**config.mk**
```make
export PLATFORM = asap7
export DESIGN_NAME = song_recorder
export DESIGN_NICKNAME = d
export VERILOG_FILES = /design/src/rtl/song_recorder_pkg.sv /design/src/rtl/song_recorder_rec_buffer.sv /design/src/rtl/song_recorder.sv
export SDC_FILE = /design/constraint.sdc
export NUM_CORES = 1
export LEC_CHECK = 0
export BUFFER_PORTS_ARGS = -buffer_cell BUFx2_ASAP7_75t_R
export CAP_MARGIN = 20
export CELL_PAD_IN_SITES_DETAIL_PLACEMENT = 1
export CELL_PAD_IN_SITES_GLOBAL_PLACEMENT = 2
export CORE_MARGIN = 1.2
export CORE_UTILIZATION = 46
export CORNER = TC
export DETAILED_ROUTE_END_ITERATION = 6
export HOLD_SLACK_MARGIN = 5.0
export PLACE_DENSITY_LB_ADDON = 0.1
export SLEW_MARGIN = 20
export SYNTH_ARGS = -nofsm -noshare
export SYNTH_HDL_FRONTEND = slang
export SYNTH_SLANG_ARGS = --single-unit
```
**constraint.sdc**
```tcl
# times in ps, capacitances in fF
create_clock -name clk -period 1290 [get_ports clk]
set_clock_uncertainty 15 [all_clocks]
set_input_delay 258 -clock clk [delete_from_list [all_inputs] [get_ports clk]]
set_output_delay 258 -clock clk [all_outputs]
set_load 1 [all_outputs]
```
**src/rtl/song_recorder_pkg.sv**
```systemverilog
// rtl/song_recorder_pkg.sv - shared field widths, state encoding and note helpers for the song recorder
package song_recorder_pkg;

  localparam int NOTE_KEY_BITS = 7;
  localparam int OCT_BITS      = 3;
  localparam int NOTE_IDX_BITS = 3;
  localparam int LEN_BITS      = 3;
  localparam int ENTRY_BITS    = OCT_BITS + NOTE_IDX_BITS + LEN_BITS;

  localparam logic [NOTE_IDX_BITS-1:0] REST_NOTE = '0;

  typedef enum logic [1:0] {
    REC_IDLE = 2'd0,
    REC_REC  = 2'd1,
    REC_DONE = 2'd2
  } rec_state_t;

  function automatic logic [NOTE_KEY_BITS-1:0] note_onehot(input logic [NOTE_IDX_BITS-1:0] idx);
    logic [NOTE_KEY_BITS-1:0] oh;
    oh = '0;
    for (int i = 0; i < NOTE_KEY_BITS; i++)
      if (int'(idx) == i + 1) oh[i] = 1'b1;
    return oh;
  endfunction

endpackage

```
**src/rtl/song_recorder_rec_buffer.sv**
```systemverilog
// rtl/song_recorder_rec_buffer.sv - simple dual-port entry RAM with a registered read port
module rec_buffer #(
  parameter int DEPTH = 64,
  parameter int WIDTH = 9
) (
  input  logic                     clk,
  input  logic                     rst_n,
  input  logic                     we,
  input  logic [$clog2(DEPTH)-1:0] wr_addr,
  input  logic [WIDTH-1:0]         wr_data,
  input  logic [$clog2(DEPTH)-1:0] rd_addr,
  output logic [WIDTH-1:0]         rd_data
);

  logic [WIDTH-1:0] mem [DEPTH];

  always_ff @(posedge clk) begin
    if (we) mem[wr_addr] <= wr_data;
  end

  // Same-address read and write in one cycle returns the old word.
  always_ff @(posedge clk or negedge rst_n) begin
    if (!rst_n) rd_data <= '0;
    else        rd_data <= mem[rd_addr];
  end

endmodule

```
**src/rtl/song_recorder.sv**
```systemverilog
// rtl/song_recorder.sv - captures played notes, quantises their length and stores song entries
// Optional macro SONG_RECORDER_REST_EN: store long rests as note-0 entries.
module song_recorder
  import song_recorder_pkg::*;
#(
  parameter int DEPTH      = 64,
  parameter int TICK_DIV   = 1_000_000,
  parameter int UNIT_TICKS = 25,
  parameter int MAX_LEN    = 7
) (
  input  logic                       clk,
  input  logic                       rst_n,
  input  logic                       en,
  input  logic                       start,
  input  logic                       stop,
  input  logic [NOTE_KEY_BITS-1:0]   note_key,
  input  logic [OCT_BITS-1:0]        octave,
  input  logic [$clog2(DEPTH)-1:0]   rd_addr,
  output logic [ENTRY_BITS-1:0]      rd_data,
  output logic [$clog2(DEPTH):0]     count,
  output logic                       recording,
  output logic                       full,
  output logic [NOTE_KEY_BITS-1:0]   led
);

  localparam int AW  = $clog2(DEPTH);
  localparam int SAT = MAX_LEN * UNIT_TICKS;
  localparam int DW  = $clog2(SAT + 1);
  localparam int PW  = (TICK_DIV > 1) ? $clog2(TICK_DIV) : 1;
  localparam logic [AW:0]   FULL_CNT = (AW+1)'(DEPTH);
  localparam logic [DW-1:0] DUR_SAT  = DW'(SAT);
  localparam logic [PW-1:0] PRE_TOP  = PW'(TICK_DIV - 1);

  rec_state_t               state;
  logic [PW-1:0]            presc;
  logic [DW-1:0]            dur;
  logic [NOTE_IDX_BITS-1:0] cur_note;
  logic [OCT_BITS-1:0]      cur_oct;
  logic [NOTE_IDX_BITS-1:0] key_idx;
  logic [LEN_BITS-1:0]      len;
  logic                     keep;
  logic                     tick;
  logic                     seg_end;
  logic                     rec_active;
  logic                     commit;

  always_comb begin
    key_idx = REST_NOTE;
    for (int i = NOTE_KEY_BITS - 1; i >= 0; i--)
      if (note_key[i]) key_idx = NOTE_IDX_BITS'(i + 1);
  end

  // len counts how many unit boundaries dur has passed, i.e. ceil(dur/UNIT_TICKS) capped at MAX_LEN.
  always_comb begin
    len = '0;
    for (int k = 0; k < MAX_LEN; k++)
      if (int'(dur) > k * UNIT_TICKS) len = len + LEN_BITS'(1);
    if (len == '0) len = LEN_BITS'(1);
  end

  always_comb begin
    keep = 1'b0;
    if (cur_note == REST_NOTE) begin
`ifdef SONG_RECORDER_REST_EN
      keep = (int'(dur) >= UNIT_TICKS);
`else
      keep = 1'b0;
`endif
    end else begin
      keep = (int'(dur) >= UNIT_TICKS / 2);
    end
  end

  assign full       = (count == FULL_CNT);
  assign tick       = (state == REC_REC) && (presc == PRE_TOP);
  assign seg_end    = (key_idx != cur_note) || (dur == DUR_SAT);
  assign rec_active = (state == REC_REC) && en && !start;
  assign commit     = rec_active && !full && (stop || seg_end) && keep;

  always_ff @(posedge clk or negedge rst_n) begin
    if (!rst_n) begin
      state     <= REC_IDLE;
      count     <= '0;
      presc     <= '0;
      dur       <= '0;
      cur_note  <= REST_NOTE;
      cur_oct   <= '0;
      recording <= 1'b0;
      led       <= '0;
    end else if (!en) begin
      state     <= REC_IDLE;
      recording <= 1'b0;
      led       <= '0;
    end else if (start) begin
      state     <= REC_REC;
      count     <= '0;
      presc     <= '0;
      dur       <= '0;
      cur_note  <= key_idx;
      cur_oct   <= octave;
      recording <= 1'b1;
      led       <= note_onehot(key_idx);
    end else if (state == REC_REC) begin
      if (full || stop) begin
        state     <= REC_DONE;
        recording <= 1'b0;
        led       <= '0;
        if (commit) count <= count + 1'b1;
      end else begin
        presc <= tick ? '0 : presc + PW'(1);
        if (seg_end) begin
          if (commit) count <= count + 1'b1;
          cur_note <= key_idx;
          cur_oct  <= octave;
          dur      <= '0;
          led      <= note_onehot(key_idx);
        end else if (tick && dur != DUR_SAT) begin
          dur <= dur + DW'(1);
        end
      end
    end
  end

  rec_buffer #(
    .DEPTH (DEPTH),
    .WIDTH (ENTRY_BITS)
  ) u_buf (
    .clk     (clk),
    .rst_n   (rst_n),
    .we      (commit),
    .wr_addr (count[AW-1:0]),
    .wr_data ({cur_oct, cur_note, len}),
    .rd_addr (rd_addr),
    .rd_data (rd_data)
  );

endmodule

```
### Yosys cells after proc, flatten, opt, wreduce, memory -nomap -nowiden

Memory sizes are Yosys's and may differ from the RTL's. A register that Yosys moved wholly into a read port is not among the register bits.
Index checks and enable logic that the tools add are counted.

| cells by class | value |
|---|---|
| order comparisons | 8 |
| equal/unequal tests | 17 |
| reduce and logical (&&, ||, !) cells | 25 |
| add/subtract/negate cells | 9 |
| muxes and demuxes | 60 |

Operator list:

| operator | count |
|---|---|
| 2-to-1 mux 20 bit | 4 |
| 2-to-1 mux 7 bit | 10 |
| 2-to-1 mux 3 bit | 22 |
| 2-to-1 mux 8 bit | 5 |
| greater-than comparator 8 x 7 -> 1 bit (second input constant) | 3 |
| adder 20 x 1 -> 20 bit (second input constant) | 1 |
| equality test 20 bit (second input constant) | 1 |
| adder 3 x 1 -> 3 bit (second input constant) | 6 |
| 2-to-1 mux 1 bit | 15 |
| equality test 3 bit (second input constant) | 4 |
| adder 8 x 1 -> 8 bit (second input constant) | 1 |
| equality test 8 bit (second input constant) | 1 |
| >= comparator 8 x 4 -> 1 bit (second input constant) | 1 |
| greater-than comparator 8 x 1 -> 1 bit (second input constant) | 1 |
| greater-than comparator 8 x 5 -> 1 bit (second input constant) | 1 |
| greater-than comparator 8 x 6 -> 1 bit (second input constant) | 1 |
| greater-than comparator 8 bit (second input constant) | 1 |
| 2-to-1 mux 2 bit | 4 |
| inequality test 8 bit (second input constant) | 1 |
| AND reduction 4 bit | 2 |
| adder 7 x 1 -> 7 bit (second input constant) | 1 |
| equality test 7 bit (second input constant) | 1 |
| logical AND 1 bit | 7 |
| equality test 3 x 2 -> 1 bit (second input constant) | 2 |
| other kinds (13) | 23 |

| word-level totals | value |
|---|---|
| word-level logic and storage cells | 128 |
| register bits after elaboration | 51 |
| output and inout port bits | 25 |
| RAM bits | 576 |
| memories | 1 |

Memory list:

| name | words | bits a word | read ports | clocked after memory_dff | write ports | RTL line | text |
|---|---|---|---|---|---|---|---|
| u_buf.mem | 64 | 9 | 1 | 1 | 1 | song_recorder_rec_buffer.sv:15 | `logic [WIDTH-1:0] mem [DEPTH];` |

### Longest topological paths before layout

Gate-level depths: netlist of run 1.

| logic depth | value |
|---|---|
| word-level depth | 17 |
| mapped depth | 11 |
| gate-level depth less buffers | 7 |

### By module

Synthesis of run 1 repeated with hierarchy kept, for this count alone.

| second synthesis, totals | value |
|---|---|
| cells, all modules | 3440 |
| area, all modules | 437.240 sq um |

By module, submodules not included:

| module | cells each | area an instance (sq um) | instances |
|---|---|---|---|
| rec_buffer | 3092 | 390.219 | 1 |
| song_recorder | 348 | 47.020 | 1 |

### Least setup slack after synthesis of run 1

OpenSTA, ideal clock, no wires.

| timing path | value |
|---|---|
| path kind | input to register |
| from | input start |
| to | memory u_buf.mem[54][2] |
| slack | 680.6 ps |
| library setup time | 18.0 ps |
| arrival time | 576.4 ps |
| stages | 10 |
| buffers on the path | 3 |
| cell sequence | BUFx3 > INVx2 > AND5x1 > AND2x2 > NAND2x1 > BUFx2 > OR4x1 > BUFx3 > NAND2x1 > OA21x2 |

| on the way | value |
|---|---|
| cells in the longest elaborated chain, start to end | 7 |

RTL lines:

| what | RTL line | text |
|---|---|---|
| from (decl) | song_recorder.sv:14 | `input logic start,` |
| logical NOT 1 bit | song_recorder.sv:77 | `assign rec_active = (state == REC_REC) && en && !start;` |
| logical AND 1 bit | song_recorder.sv:77 |  |
| logical AND 1 bit (3 in a row) | song_recorder.sv:78 | `assign commit = rec_active && !full && (stop \|\| seg_end) && keep;` |
| 2-to-1 mux 1 bit | song_recorder_rec_buffer.sv:18 | `if (we) mem[wr_addr] <= wr_data;` |
| 2-to-1 mux 1 bit (not written as such) | song_recorder_rec_buffer.sv:18 |  |
| to (decl) | song_recorder_rec_buffer.sv:15 |  |

No other way between the ends.

### Worst setup path in the final report of run 1

| timing path | value |
|---|---|
| from | input start |
| to | memory u_buf.mem[9][7] |

Same word-level chain as after synthesis.

==> results of run 1 <==
power groups by stage:
stage / Combinational (mW) / Sequential [mW] / Clock [mW]
finish: 0.136 / 0.585 / 0.455
floorplan: 0.114 / 0.600 / 0
detailed placement: 0.135 / 0.604 / 0
global route: 0.142 / 0.584 / 0.477
CTS: 0.135 / 0.586 / 0.460
global placement: 0.133 / 0.603 / 0
through the flow:
stage / total power, mW / area, µm² / instances
3_3_place_gp: 0.737 / 461 / 3800
4_1_cts: 1.18 / 477 / 3865
3_5_place_dp: 0.738 / 461 / 3800
6_report: 1.18 / 478 / 3871
2_1_floorplan: 0.714 / 475 / 3755
5_1_grt: 1.20 / 478 / 3871
registers in the layout (all words and copies together) (netlist names):
signal,count
u_buf.mem,576
presc,20
u_buf.rd_data,9
dur,8
count,7
led,7
cur_note,3
cur_oct,3
state,2
per-layer routing:
metal  vias to the layer above  global-route usage [%]  wire length, µm
M5                           0                    1.42              157
M6                           0                       0                0
M7                           -                       0                0
M1                       12100                       -                -
M4                         104                    2.25              890
M3                        1347                    25.4             6120
M2                       19100                    28.8             5050
cells in the mapped netlist:
| cell | number | area [µm²] |
|---|---|---|
| AND3x1_ASAP7_75t_R | 211 | 18.5 |
| TIEHIx1_ASAP7_75t_R | 1 | 0.0437 |
| OAI21x1_ASAP7_75t_R | 17 | 1.98 |
| BUFx2_ASAP7_75t_R | 252 | 18.4 |
| AO22x1_ASAP7_75t_R | 4 | 0.525 |
| BUFx6f_ASAP7_75t_R | 25 | 3.65 |
| AO21x1_ASAP7_75t_R | 45 | 3.94 |
| OA22x2_ASAP7_75t_R | 1 | 0.146 |
| NOR2x1_ASAP7_75t_R | 34 | 2.97 |
| OA21x2_ASAP7_75t_R | 468 | 47.8 |
| DFFHQNx1_ASAP7_75t_R | 576 | 168 |
| OA31x2_ASAP7_75t_R | 2 | 0.437 |
| AND5x2_ASAP7_75t_R | 1 | 0.292 |
| AND4x1_ASAP7_75t_R | 32 | 3.27 |
| BUFx12f_ASAP7_75t_R | 16 | 4.20 |
| INVx2_ASAP7_75t_R | 1 | 0.0583 |
| OR4x2_ASAP7_75t_R | 3 | 0.350 |
| NAND3x1_ASAP7_75t_R | 4 | 0.642 |
| NOR2x2_ASAP7_75t_R | 4 | 0.583 |
| NAND2x1_ASAP7_75t_R | 632 | 55.3 |
| AO32x1_ASAP7_75t_R | 4 | 0.467 |
| NOR3x1_ASAP7_75t_R | 2 | 0.321 |
| XNOR2x2_ASAP7_75t_R | 4 | 0.642 |
| DFFASRHQNx1_ASAP7_75t_R | 59 | 22.4 |
| AO221x1_ASAP7_75t_R | 1 | 0.146 |
| AOI22x1_ASAP7_75t_R | 2 | 0.292 |
| OR2x2_ASAP7_75t_R | 10 | 0.875 |
| XOR2x2_ASAP7_75t_R | 4 | 0.642 |
| AO33x2_ASAP7_75t_R | 8 | 1.17 |
| AND2x2_ASAP7_75t_R | 117 | 10.2 |
| BUFx4f_ASAP7_75t_R | 4 | 0.467 |
| OR3x1_ASAP7_75t_R | 148 | 12.9 |
| INVx1_ASAP7_75t_R | 341 | 14.9 |
| OR5x1_ASAP7_75t_R | 26 | 3.03 |
| AOI21x1_ASAP7_75t_R | 268 | 31.3 |
| AND5x1_ASAP7_75t_R | 5 | 0.583 |
| OR4x1_ASAP7_75t_R | 33 | 3.37 |
| OAI22x1_ASAP7_75t_R | 1 | 0.146 |
| OA211x2_ASAP7_75t_R | 292 | 34.1 |
| BUFx3_ASAP7_75t_R | 37 | 3.24 |
| AOI221x1_ASAP7_75t_R | 1 | 0.204 |
| AOI211x1_ASAP7_75t_R | 1 | 0.175 |
critical path: cells and delay by family:
kind	cells	cell delay [ps]
simple gates	4	287
compound gates	1	27
buf+inv	3	152
cells in the final DEF, fill, tap and decap left out, types with 8 or more instances in the layout:
cell type                synthesis  layout
BUFx16f_ASAP7_75t_R              0      34
OR4x1_ASAP7_75t_R               33      33
OR2x2_ASAP7_75t_R               10      10
OR5x1_ASAP7_75t_R               26      26
NAND2x1_ASAP7_75t_R            632     632
DFFASRHQNx1_ASAP7_75t_R         59      59
BUFx8_ASAP7_75t_R                0       9
AOI21x1_ASAP7_75t_R            268     268
BUFx10_ASAP7_75t_R               0      10
BUFx3_ASAP7_75t_R               37      33
OA21x2_ASAP7_75t_R             468     468
AO33x2_ASAP7_75t_R               8       8
AND3x1_ASAP7_75t_R             211     211
DFFHQNx1_ASAP7_75t_R           576     576
BUFx2_ASAP7_75t_R              252      46
OA211x2_ASAP7_75t_R            292     292
INVx1_ASAP7_75t_R              341     335
NOR2x1_ASAP7_75t_R              34      34
AND2x2_ASAP7_75t_R             117     117
AND4x1_ASAP7_75t_R              32      32
TIEHIx1_ASAP7_75t_R              1      59
OAI21x1_ASAP7_75t_R             17      17
AO21x1_ASAP7_75t_R              45      45
OR3x1_ASAP7_75t_R              148     148
kinds of logic after synthesis:
kind of cell              count (synthesis)  synth area share (%)
AOI/OAI and AO/OA                      1115                  26.0
xor gates and xnor gates                  8                 0.272
buffers and inverters                   676                  9.50
DFF                                     635                  40.3
other                                     1               0.00926
and+or+nand+nor                        1262                  24.0
cell type report:
type | count | area share (%)
timing repair buffer | 89 | 1.88
clock buffer | 57 | 3.11
tap | 296 | 1.80
tie | 59 | 0.540
clock inverter | 8 | 0.134
inverter | 342 | 3.15
multi-input combinational | 2385 | 49.6
sequential | 635 | 39.8
worst min-delay path by stage:
stage	start	endpoint	slack [ps]	depth (start not counted)
5_1_grt	u_buf.mem[28][8]	u_buf.mem[28][8]	39	1
3_3_place_gp	u_buf.mem[8][4]	u_buf.mem[8][4]	38	1
4_1_cts	u_buf.mem[24][4]	u_buf.mem[24][4]	38	1
3_5_place_dp	u_buf.mem[24][4]	u_buf.mem[24][4]	38	1
2_1_floorplan	u_buf.mem[28][1]	u_buf.mem[28][1]	37	1
6_report	u_buf.mem[9][1]	u_buf.mem[9][1]	38	1
==> results.md, run 1 <==
- The count of pins over their slew limit is 0.
- Static timing analysis puts the maximum clock frequency at approximately 1400 MHz.
- Summing all flip-flop and latch instances after layout gives ~190 µm².
- The initial utilization of the core area, before any placement, comes to a little under half.
- In this run the worst setup path terminates at u_buf.mem[9][7].
- The critical path class is in2reg.
- The minimum setup slack after placement is around 460 ps.
- The analysis attributes to net switching a power of 307 µW.
- IR analysis of the VDD net gives a maximum drop of ~1.4 mV.
- The critical path goes through BUFx2, INVx2, AND5x1, AND3x1, AND4x1, BUFx3, NAND2x1, AOI21x1.
- The mean instance size in the synthesized netlist is ~0.13 µm².
- The H-tree depth is 2.
- Synthesis instantiated 42 different standard cells from the library.
- The power share of the clock group is 38.7%.
- The relative slew slack is roughly 18%.
- The length in cells of the worst reg-to-reg path is 7.
- Sequential cells account for about half of the total power.
- Using the TritonRoute via totals, the vias-per-cell ratio works out to 8.43.
- TritonCTS built the clock tree.
- Subtracting the final worst setup slack from the clock period gives roughly 700 ps.
- The total of warnings raised by yosys is 1.
- The final antenna diode count is 0.
- The die covers 1190 µm².
- After detailed routing, the total wire length is between 10 and 15 mm.
- The total vias in the final route is ~33000.
- The via count of the first global-routing pass is roughly 30000.
- The most critical setup path has its startpoint at start.
- During I/O placement, the number of pins put on the boundary was 46.
- The initialized floorplan defines around 120 standard-cell rows.
- The area added between synthesis and finish is 1.24%.
- The clock drives around 640 sinks.
- The endpoint of the worst register-to-register path is u_buf.mem[9][7].
- The data arrival time of the critical path is about 760 ps.
- Of all nets on the critical path, the largest fanout is 66.
- The total of max-cap violations is 0.
- The reg-to-reg critical path startpoint is count[0].
- STA classifies the critical path endpoint as a flop.
- The final RePlAce weighted congestion is 0.598.
- Clock latency on the worst-skew pair, taken at its later pin, is about 97 ps.
- In the final layout, the multi-input gates occupy between 200 and 250 µm².
- Data on the critical path is required at its endpoint by about 1400 ps.
- The delay of the slowest cell on the worst path is 105 ps.
- The post-detailed-route count of antenna-violating nets is 0.
- The first-pass detailed-route iteration total is 4.
- The die is 34.4 µm wide.
- The power share of the combinational group is 11.6%.
- Setup repair after global routing left no endpoint under its margin.
- The type of the worst min-delay path is reg2reg.
- The net count of the finished layout is ~3600.
- The share of the core filled with cells in the final layout is a little under half.
- At the pin with the least slew margin, the transition time is 263 ps.
- After synthesis the netlist holds a flip-flop and latch count of about 640.
- In the final timing run, aggregate negative setup slack is 0 ps.
- The post-layout worst setup margin is between 500 and 600 ps.
- The count of cells resized by post-cts repair is 0.
- The overall overflow remaining after global route is 0.
- The die is 34.4 µm tall.
- In this run the standard cell core region covers roughly 1000 µm².
- The number of cells produced by synthesis is 3697.
- The clock root buffer is BUFx8_ASAP7_75t_R.
- The slowest cell on the critical path is AND3x1_ASAP7_75t_R.
- The final-report setup violation count is 0.
- Cell internal power was estimated by the tool at roughly 870 µW.
- The number of hold violations in the final report is 0.
- After legalization and detailed placement, the total HPWL measured between 7 and 8 mm.
- The leakage power total is 455 nW.
- STA classifies the critical path startpoint as an input port.
- The smallest hold slack is between 30 and 40 ps.
- The register-to-register path setup slack is around 640 ps.
- The mean routed wirelength per cell is roughly 3.2 µm.
- Hold repair after CTS inserted 0 buffers.
- The run finished with clean final reports.
- TritonCTS created 37 clock buffers.
- The total standard cell area after synthesis is 472 µm².
- The detailed router finished its first iteration with between 600 and 700 violations.
- Counting the fill cells in the layout gives between 6000 and 7000.
- Dividing total power by cell area gives a power density of 2460 nW/µm².
- After detailed routing, the number of remaining DRC violations is 0.
- Net switching is 26.1% of the power.
- The post-route fraction of the period consumed by the critical path is 54.4%.
- The maximum buffer depth of the clock tree is 3.
- The number of setup buffers added after CTS is 0.
- The register area share after synthesis is between 40% and 50%.
- The wire length of the first global-routing pass is between 15 and 20 mm.
- The share of final-layout standard cells stronger than drive strength 1 is 30.1%.
- The aggregate global-route resource usage is approximately an eighth.
- The pin count of the biggest net entering global routing is 158.
- Clock-pin slew was measured on the worst setup and hold paths at 16 ps.
- Buffers placed on the I/O ports in this run total between 40 and 50.
(Power assumes the default switching activity.)
==> inputs of run 2 (changes only) <==
--- a/config.mk
+++ b/config.mk
@@ -5,12 +5,13 @@
 export SDC_FILE = /design/constraint.sdc
 export NUM_CORES = 1
 export LEC_CHECK = 0
+export ABC_AREA = 1
 export BUFFER_PORTS_ARGS = -buffer_cell BUFx2_ASAP7_75t_R
 export CAP_MARGIN = 20
 export CELL_PAD_IN_SITES_DETAIL_PLACEMENT = 1
 export CELL_PAD_IN_SITES_GLOBAL_PLACEMENT = 2
 export CORE_MARGIN = 1.2
-export CORE_UTILIZATION = 46
+export CORE_UTILIZATION = 38
 export CORNER = TC
 export DETAILED_ROUTE_END_ITERATION = 6
 export HOLD_SLACK_MARGIN = 5.0
==> constraint.sdc (replaced) <==
# times in ps, capacitances in fF
create_clock -name clk -period 620 [get_ports clk]
set_clock_uncertainty 15 [all_clocks]
set_input_delay 124 -clock clk [delete_from_list [all_inputs] [get_ports clk]]
set_output_delay 124 -clock clk [all_outputs]
set_load 1 [all_outputs]
==> results.md, run 2 <==
- The maximum vdd ir drop is 2.63 mV (+84%).
- The number of standard-cell rows in the floorplan is 140 (+19%).
- The M2 wire length is 6.65 mm (+32%).
- The critical path is of the reg2reg type.
- The H-tree depth is 2 (unchanged).
- By count the netlist is led by 1301 x NOR2x1_ASAP7_75t_R, 667 x INVx1_ASAP7_75t_R, 604 x AOI21x1_ASAP7_75t_R.
- The start point of the worst min-delay path is octave[1].
- The final RePlAce weighted congestion is 0.554 (-7.3%).
- The register-to-register path setup slack was 105 ps (-535 ps).
- The die extent in y was 40.4 µm (+17%).
- The number of filler cells placed in the layout was 8997 (+40%).
- The hold-critical path depth came to 2 (+1).
- The count of non-filler cells in the finished layout is 4957 (+28%).
- STA classifies the critical path startpoint as a flop.
- The via count normalized by instance count came to 7.49 (-11%).
- The delay of the slowest cell on the worst path is 87 ps (-18 ps).
- The sum of negative setup slack is 0 ps (unchanged).
- The most prevalent standard cell on the critical path is NOR2x1_ASAP7_75t_R.
- The shortest clock period the worst path allows after layout is around 520 ps.
- The largest registers in the layout are u_buf.mem x576, presc x20, u_buf.rd_data x9.
- The wire length on M4 was 573 µm (-36%).
- The core region area is 1430 µm² (+41%).
- The cell type contributing the most total cell area after synthesis is DFFHQNx1_ASAP7_75t_R.
- The flow ran to the end, and the final reports show no timing, DRC or antenna violations.
- The detailed router used layers up to and including M5.
- The most instantiated library cell after synthesis is NOR2x1_ASAP7_75t_R.
- The estimated wirelength of the detail-placed design is 9.09 mm (+19%).
- The fraction of synthesized cell area taken by the top area cell type is 30.6% (-4.9 points).
- The mean instance size in the synthesized netlist is 0.118 µm² (-7.6%).
- The design area is 571 µm² (+19%).
- The data arrival time of the critical path is 583 ps (-178 ps).
- The required arrival time at the worst endpoint is 688 ps (-662 ps).
- The number of sinks handled by clock tree synthesis was 635 (unchanged).
- The share of final-layout standard cells stronger than drive strength 1 is 12.7% (-17 points).
- The total design power came to 2.70 mW (+130%).
- Leaving out fill and tap cells, the most frequent cell in the layout is NOR2x1_ASAP7_75t_R.
- The number of placed instances with taps included is 4880 (+28%).
- The register clock-pin slew on the reported worst setup and hold paths is 18 ps (+2 ps).
- The total clock buffers created by CTS came to 40 (+8.1%).
- The smallest hold slack is 24.6 ps (-13.0 ps).
- In the post-synthesis netlist, the biggest area contributors are DFFHQNx1_ASAP7_75t_R 31%, NOR2x1_ASAP7_75t_R 21%, AOI21x1_ASAP7_75t_R 13%.
- The maximum buffer depth of the clock tree is 3 (unchanged).
- The total M3 wirelength after detailed routing is 7.08 mm (+16%).
- The hold-critical path endpoint is cur_oct[1].
- The number of hold-repair buffers added at the cts stage is 0 (unchanged).
- The type of the worst min-delay path is in2reg.
- The cell area reported after detailed placement is 552 µm² (+20%).
- The routed wire length is 14.4 mm (+18%).
- For this run, the leading register cell type out of synthesis is DFFHQNx1_ASAP7_75t_R.
- The register area share after synthesis is 34.7% (-5.6 points).
- The count of port buffers added during placement was 45 (unchanged).
- The count of pins over their slew limit came to 0 (unchanged).
- The total vias in the final route is 37100 (+14%).
- The area growth from synthesis to layout is 4.06%.
- The power density over cell area came to 4730 nW/µm² (+92%).
- For this run, the top clock speed supported by timing is 1940 MHz.
- The aggregate global-route resource usage is 10.5% (-1.4 points).
- The number of register bits inferred by synthesis was 635 (unchanged).
- The post-CTS repair timing setup buffer count came to 0 (unchanged).
- The via count of the first global-routing pass is 34400 (+15%).
- u_buf.mem holds more flip-flops than any other register.
- The number of cells produced by synthesis is 4646 (+26%).
- The pin count of the biggest net entering global routing came to 82 (-48%).
- The length in cells of the worst reg-to-reg path came to 11 (+4).
- The wire length of the first global-routing pass was 21.2 mm (+19%).
- The latest clock arrival within the worst-skew pair is 104 ps (+7 ps).
- The first-pass detailed-route iteration total was 5 (+1).
- The endpoint type of the worst setup path is a flop.
- TritonCTS built the clock tree.
- The number of flip-flops in the largest register is 576 (unchanged).
- The number of hold violations in the final report was 0 (unchanged).
- The mean routed wirelength per cell is 2.91 µm (-7.7%).
- The library cells used most frequently in the layout, excluding fill and tap cells, are 1301 x NOR2x1_ASAP7_75t_R, 657 x INVx1_ASAP7_75t_R, 604 x AOI21x1_ASAP7_75t_R.
- The async set or reset register ratio after synthesis is 9.29% (unchanged).
- The net count of the finished layout is 4596 (+29%).
- The final-report setup violation count came to 0 (unchanged).
- The overall overflow remaining after global route is 0 (unchanged).
- The count of cells resized by post-cts repair came to 0 (unchanged).
- The number of library cell types mapped by synthesis is 37 (-12%).
- The critical path goes through NOR2x1, AND2x2, AND2x2, AOI21x1, NAND2x1, NOR2x1, AOI21x1, BUFx3, NAND3x1, NOR2x1, NOR2x1.
- The total standard cell area after synthesis is 548 µm² (+16%).
- The final antenna diode count came to 0 (unchanged).
- Setup repair after global routing left no endpoint under its margin.
- The final critical path takes up 83.1% of the cycle.
- Among all stages on the critical path, the largest delay is contributed by NAND3x1_ASAP7_75t_R.
- The number of ports placed on the die boundary is 46 (unchanged).
- The relative slew slack was 32.6% (+15 points).
- The total of max-cap violations is 0 (unchanged).
- The leakage power total is 516 nW (+13%).
- The area of the die came to 1630 µm² (+37%).
- The floorplan die width is 40.4 µm (+17%).
- The starting utilization of the core area is 38.3% (-8.1 points).
- The endpoint identified for the worst register-to-register timing path is u_buf.mem[3][5].
- The detailed router's first-iteration violation count was 467 (-32%).
- The total of warnings raised by yosys was 1 (unchanged).
- The clock root buffer is BUFx8_ASAP7_75t_R.
- The final routed DRC violation total is 0 (unchanged).
- The post-detailed-route count of antenna-violating nets came to 0 (unchanged).
- The biggest fanout along the worst timing path is 12 (-82%).
- The slew at the pin closest to its max-slew limit is 216 ps (-47.6 ps).
- The reg-to-reg critical path startpoint is dur[3].
==> run 2: cell types whose count changed after synthesis, sizes merged, moves of 41 or more <==
cell	previous run	this run
NAND3	4	76
AND3	211	45
OR3	148	14
OA21	468	210
NAND2	632	71
NOR2	38	1312
INV	342	670
AOI21	268	604
OA211	292	3
AND2	117	76
AO21	45	395
OAI21	17	137
OAI22	1	44
==> run 2: worst max-delay path: cells and delay by family, from the launching register on <==
family / cells / cell delay (ps)
AOI/OAI and AO/OA: 2 / 47
buffers and inverters: 1 / 63
DFF: 1 / 85
and+or+nand+nor: 8 / 266
==> run 2: power breakdown <==
group / internal, mW / switching [mW]
Combinational: 0.127 / 0.321
Clock: 0.562 / 0.478
Sequential: 1.20 / 0.0158
Total: 1.89 / 0.814
==> run 2: layout make-up <==
cell class | count | area, µm² | area share, %
Inverter | 670 | 29.7 | 5.21
Clock inverter | 13 | 1.12 | 0.197
Clock buffer | 60 | 16.3 | 2.86
Tie cell | 59 | 2.58 | 0.452
Tap cell | 351 | 10.2 | 1.79
Sequential cell | 635 | 190 | 33.4
Multi-Input combinational cell | 3014 | 303 | 53.0
Timing Repair Buffer | 155 | 17.7 | 3.10
==> run 2: layer usage <==
metal	track usage, %	vias to the layer above
M1	-	14400
M2	27.0	21700
M3	21.9	963
M4	1.19	87
M5	0.986	0
M6	0	0
M7	0	-
==> run 2: cells by family (layout without fill, tap and decap cells) <==
group	after synthesis	in the layout	share of synthesized area [%]
XOR/XNOR	9	9	0.263
AO/OA/AOI/OAI	1399	1399	27.4
flip-flops	635	635	34.7
AND/OR/NAND/NOR	1606	1606	27.5
buffers and inverters	996	898	10.1
other	1	59	0.00798
==> run 2: how the worst max path moves through the flow <==
stage | from | end | slack (ps) | cells after the start
after global placement | note_key[6] | u_buf.mem[3][3] | 70 | 13
after floorplan | note_key[0] | u_buf.mem[49][3] | 162 | 13
after global routing | dur[1] | u_buf.mem[3][5] | 78 | 11
after detailed placement | note_key[0] | u_buf.mem[8][6] | 69 | 13
final | dur[3] | u_buf.mem[3][5] | 105 | 11
after CTS | dur[1] | u_buf.mem[8][0] | 104 | 13
==> run 2: per-stage QoR <==
step / setup slack (ps) / util (%)
floorplan: 162 / -
global placement: 70.1 / 38.5
detailed placement: 68.9 / 38.5
CTS: 104 / 39.7
global route: 78.0 / 39.8
finish: 105 / 39.8
==> inputs of run 3 (changes only) <==
--- a/config.mk
+++ b/config.mk
@@ -11,7 +11,7 @@
 export CELL_PAD_IN_SITES_DETAIL_PLACEMENT = 1
 export CELL_PAD_IN_SITES_GLOBAL_PLACEMENT = 2
 export CORE_MARGIN = 1.2
-export CORE_UTILIZATION = 38
+export CORE_UTILIZATION = 42
 export CORNER = TC
 export DETAILED_ROUTE_END_ITERATION = 6
 export HOLD_SLACK_MARGIN = 5.0
==> constraint.sdc (replaced) <==
# times in ps, capacitances in fF
create_clock -name clk -period 510 [get_ports clk]
set_clock_uncertainty 15 [all_clocks]
set_input_delay 102 -clock clk [delete_from_list [all_inputs] [get_ports clk]]
set_output_delay 102 -clock clk [all_outputs]
set_load 1 [all_outputs]
==> results.md, run 3 (synthesis results as in run 2) <==
- STA classifies the critical path endpoint as a flop.
- The number of filler cells placed in the layout came to 8484 (-5.7%).
- The design area came to 575 µm² (+0.70%).
- The H-tree depth is 2 (unchanged).
- The data arrival time of the critical path is 550 ps (-33 ps).
- The post-CTS repair timing setup buffer count was 0 (unchanged).
- The fraction of power spent switching nets is 30.2% (about the same).
- The area added between synthesis and finish is 4.78%.
- Setup repair after global routing left no endpoint under its margin.
- The routing usage on M3 is 23.3% (+1.5 points).
- The most prevalent standard cell on the critical path is NOR2x1_ASAP7_75t_R.
- In the layout the commonest cells are 1301 x NOR2x1_ASAP7_75t_R, 657 x INVx1_ASAP7_75t_R, 604 x AOI21x1_ASAP7_75t_R.
- The via count normalized by instance count is 7.52 (+0.43%).
- The post-detailed-route count of antenna-violating nets was 0 (unchanged).
- The core region area came to 1300 µm² (-9.6%).
- The type of the worst min-delay path is in2reg.
- In this run the most used layer during global routing was M2.
- The post-route fraction of the period consumed by the critical path is 94.7% (+12 points).
- The power share of the combinational group is 16.6% (about the same).
- The final RePlAce weighted congestion is 0.551 (-0.58%).
- The area of the die is 1480 µm² (-9.0%).
- The floorplan die width is 38.5 µm (-4.6%).
- The delay of the slowest cell on the worst path is 80 ps (-7 ps).
- The power share of the clock group is 37.9% (-0.6 points).
- The count of pins over their slew limit came to 0 (unchanged).
- The clock root buffer is BUFx8_ASAP7_75t_R.
- The relative slew slack is 16.5% (-16 points).
- The total of max-cap violations is 0 (unchanged).
- The biggest fanout along the worst timing path is 14 (+2).
- The flow ran to the end, and the final reports show no timing, DRC or antenna violations.
- The mean routed wirelength per cell is 2.82 µm (-3.1%).
- The critical path goes through NOR2x1, AND2x2, AND2x2, AOI21x1, NAND2x1, NOR2x1, AOI21x1, BUFx3, NAND3x1, NOR2x1, NOR2x1.
- The final routed DRC violation total is 0 (unchanged).
- The share of power burned in registers was 45.5% (+0.6 points).
- The number of sinks handled by clock tree synthesis is 635 (unchanged).
- The most common cell after layout, fill and taps aside is NOR2x1_ASAP7_75t_R.
- The overall overflow remaining after global route is 0 (unchanged).
- The share of final-layout standard cells stronger than drive strength 1 is 13.9% (+1.2 points).
- The detailed router's first-iteration violation count is 523 (+12%).
- The internal power consumption is 2.26 mW (+20%).
- The count of cells resized by post-cts repair is 0 (unchanged).
- The final antenna diode count was 0 (unchanged).
- The required arrival time at the worst endpoint is 578 ps (-111 ps).
- The total design power was 3.24 mW (+20%).
- The die extent in y was 38.5 µm (-4.6%).
- On the critical path, the stage with the largest delay is an instance of DFFASRHQNx1_ASAP7_75t_R.
- The number of hold violations in the final report is 0 (unchanged).
- The total clock buffers created by CTS is 40 (unchanged).
- The minimum setup slack after placement is 10.8 ps (-58.1 ps).
- The power density over cell area is 5640 nW/µm² (+19%).
- The combined buffer and inverter count along the critical path is 1 (unchanged).
- The leakage power total is 525 nW (+1.9%).
- The count of non-filler cells in the finished layout is 5004 (+0.95%).
- The net count of the finished layout is 4661 (+1.4%).
- The pin count of the biggest net entering global routing is 76 (-7.3%).
- The aggregate global-route resource usage is 11.3% (+0.74 points).
- The slew at the pin closest to its max-slew limit is 267 ps (+51.7 ps).
- The cell area reported after detailed placement is 558 µm² (+1.1%).
- The number of standard-cell rows in the floorplan is 133 (-5.0%).
- The total vias in the final route is 37600 (+1.4%).
- The M4 global-route usage came to 1.64% (+0.45 points).
- The register with the most flip-flops is u_buf.mem.
- The M2 track utilization from global routing is 28.7% (+1.7 points).
- The routed wire length is 14.1 mm (-2.2%).
- The number of ports placed on the die boundary is 46 (unchanged).
- The maximum buffer depth of the clock tree is 3 (unchanged).
- The worst setup path is launched from a flop.
- The first-pass detailed-route iteration total is 4 (-1).
- The switching power is 978 µW (+20%).
- The critical path class is reg2reg.
- The starting utilization of the core area is 42.3% (+4.1 points).
- TritonCTS built the clock tree.
- The fmax is 2070 MHz (+6.7%).
- The count of port buffers added during placement is 45 (unchanged).
- The post-layout worst setup margin is 27.0 ps (-77.8 ps).
- The largest registers in the layout are u_buf.mem x576, presc x20, u_buf.rd_data x9.
- The estimated wirelength of the detail-placed design was 9.14 mm (+0.60%).
- Grouping stages by cell kind, the critical path spends the most delay in simple AND/OR/NAND/NOR gates.
- The shortest clock period the worst path allows after layout is 483 ps (-32.2 ps).
- The number of flip-flops in the largest register was 576 (unchanged).
- The final-report setup violation count is 0 (unchanged).
- The register clock-pin slew on the reported worst setup and hold paths came to 18 ps (about the same).
- The wire length of the first global-routing pass is 20.7 mm (-2.2%).
- The latest clock arrival within the worst-skew pair is 103 ps (about the same).
- The number of placed instances with taps included was 4928 (+0.98%).
- The sum of negative setup slack is 0 ps (unchanged).
- The maximum vdd ir drop was 2.73 mV (+3.9%).
- The via count of the first global-routing pass is 34200 (-0.42%).
- The register-to-register path setup slack was 27 ps (-78 ps).
-- run 3: cell types whose count changed in the layout (fill, tap and decap cells not counted), sizes merged --
cell  change
BUF      +69
INV       -4
-- run 3: layer usage --
layer	wire, µm	part of all wire (%)
M2	6350	45
M3	6890	49
M4	767	5.4
M5	126	0.89
M6	0	0
M7	0	0
-- run 3: path summary, 6_finish.rpt --
path,from,endpoint,cells after the start
setup / recovery,dur[2],u_buf.mem[27][4],11
hold / removal,octave[1],cur_oct[1],3
setup reg to reg,dur[2],u_buf.mem[27][4],11
hold reg to reg,u_buf.mem[63][0],u_buf.mem[63][0],1
max in group asynchronous,rst_n,count[0],2
min in group asynchronous,rst_n,u_buf.rd_data[2],2
-- run 3: area by class of cell --
class | count | area, µm² | share of cell area [%]
Tie cell | 59 | 2.58 | 0.449
Multi-Input combinational cell | 3014 | 303 | 52.7
Clock inverter | 9 | 0.773 | 0.134
Timing Repair Buffer | 220 | 22.8 | 3.97
Clock buffer | 64 | 16.1 | 2.79
Sequential cell | 635 | 190 | 33.1
Tap cell | 333 | 9.71 | 1.69
Inverter | 670 | 29.7 | 5.17
-- run 3: what timing repair did --
item | 4_1_cts | 5_1_grt
endpoints found under the setup margin | 0 | 0
hold endpoints to repair | 3 | 0
hold buffers | 3 | 0
-- run 3: power by group through the flow --
stage	Combinational, mW	Clock (mW)	Sequential, mW
global placement	0.541	0	1.52
finish	0.538	1.23	1.47
floorplan	0.434	0	1.51
CTS	0.541	1.24	1.48
global route	0.562	1.29	1.47
detailed placement	0.540	0	1.52
-- run 3: metrics by stage --
step                util (%)  hold slack, ps
floorplan                  -            36.4
global placement        43.0            37.8
detailed placement      43.0            38.4
CTS                     44.4            13.3
global route            44.4            13.2
finish                  44.4            22.6
-- run 3: worst min-delay path, delay by kind of cell --
kind | cells | cell delay, ps
AOI/OAI and AO/OA | 1 | 20
buffers and inverters | 2 | 32
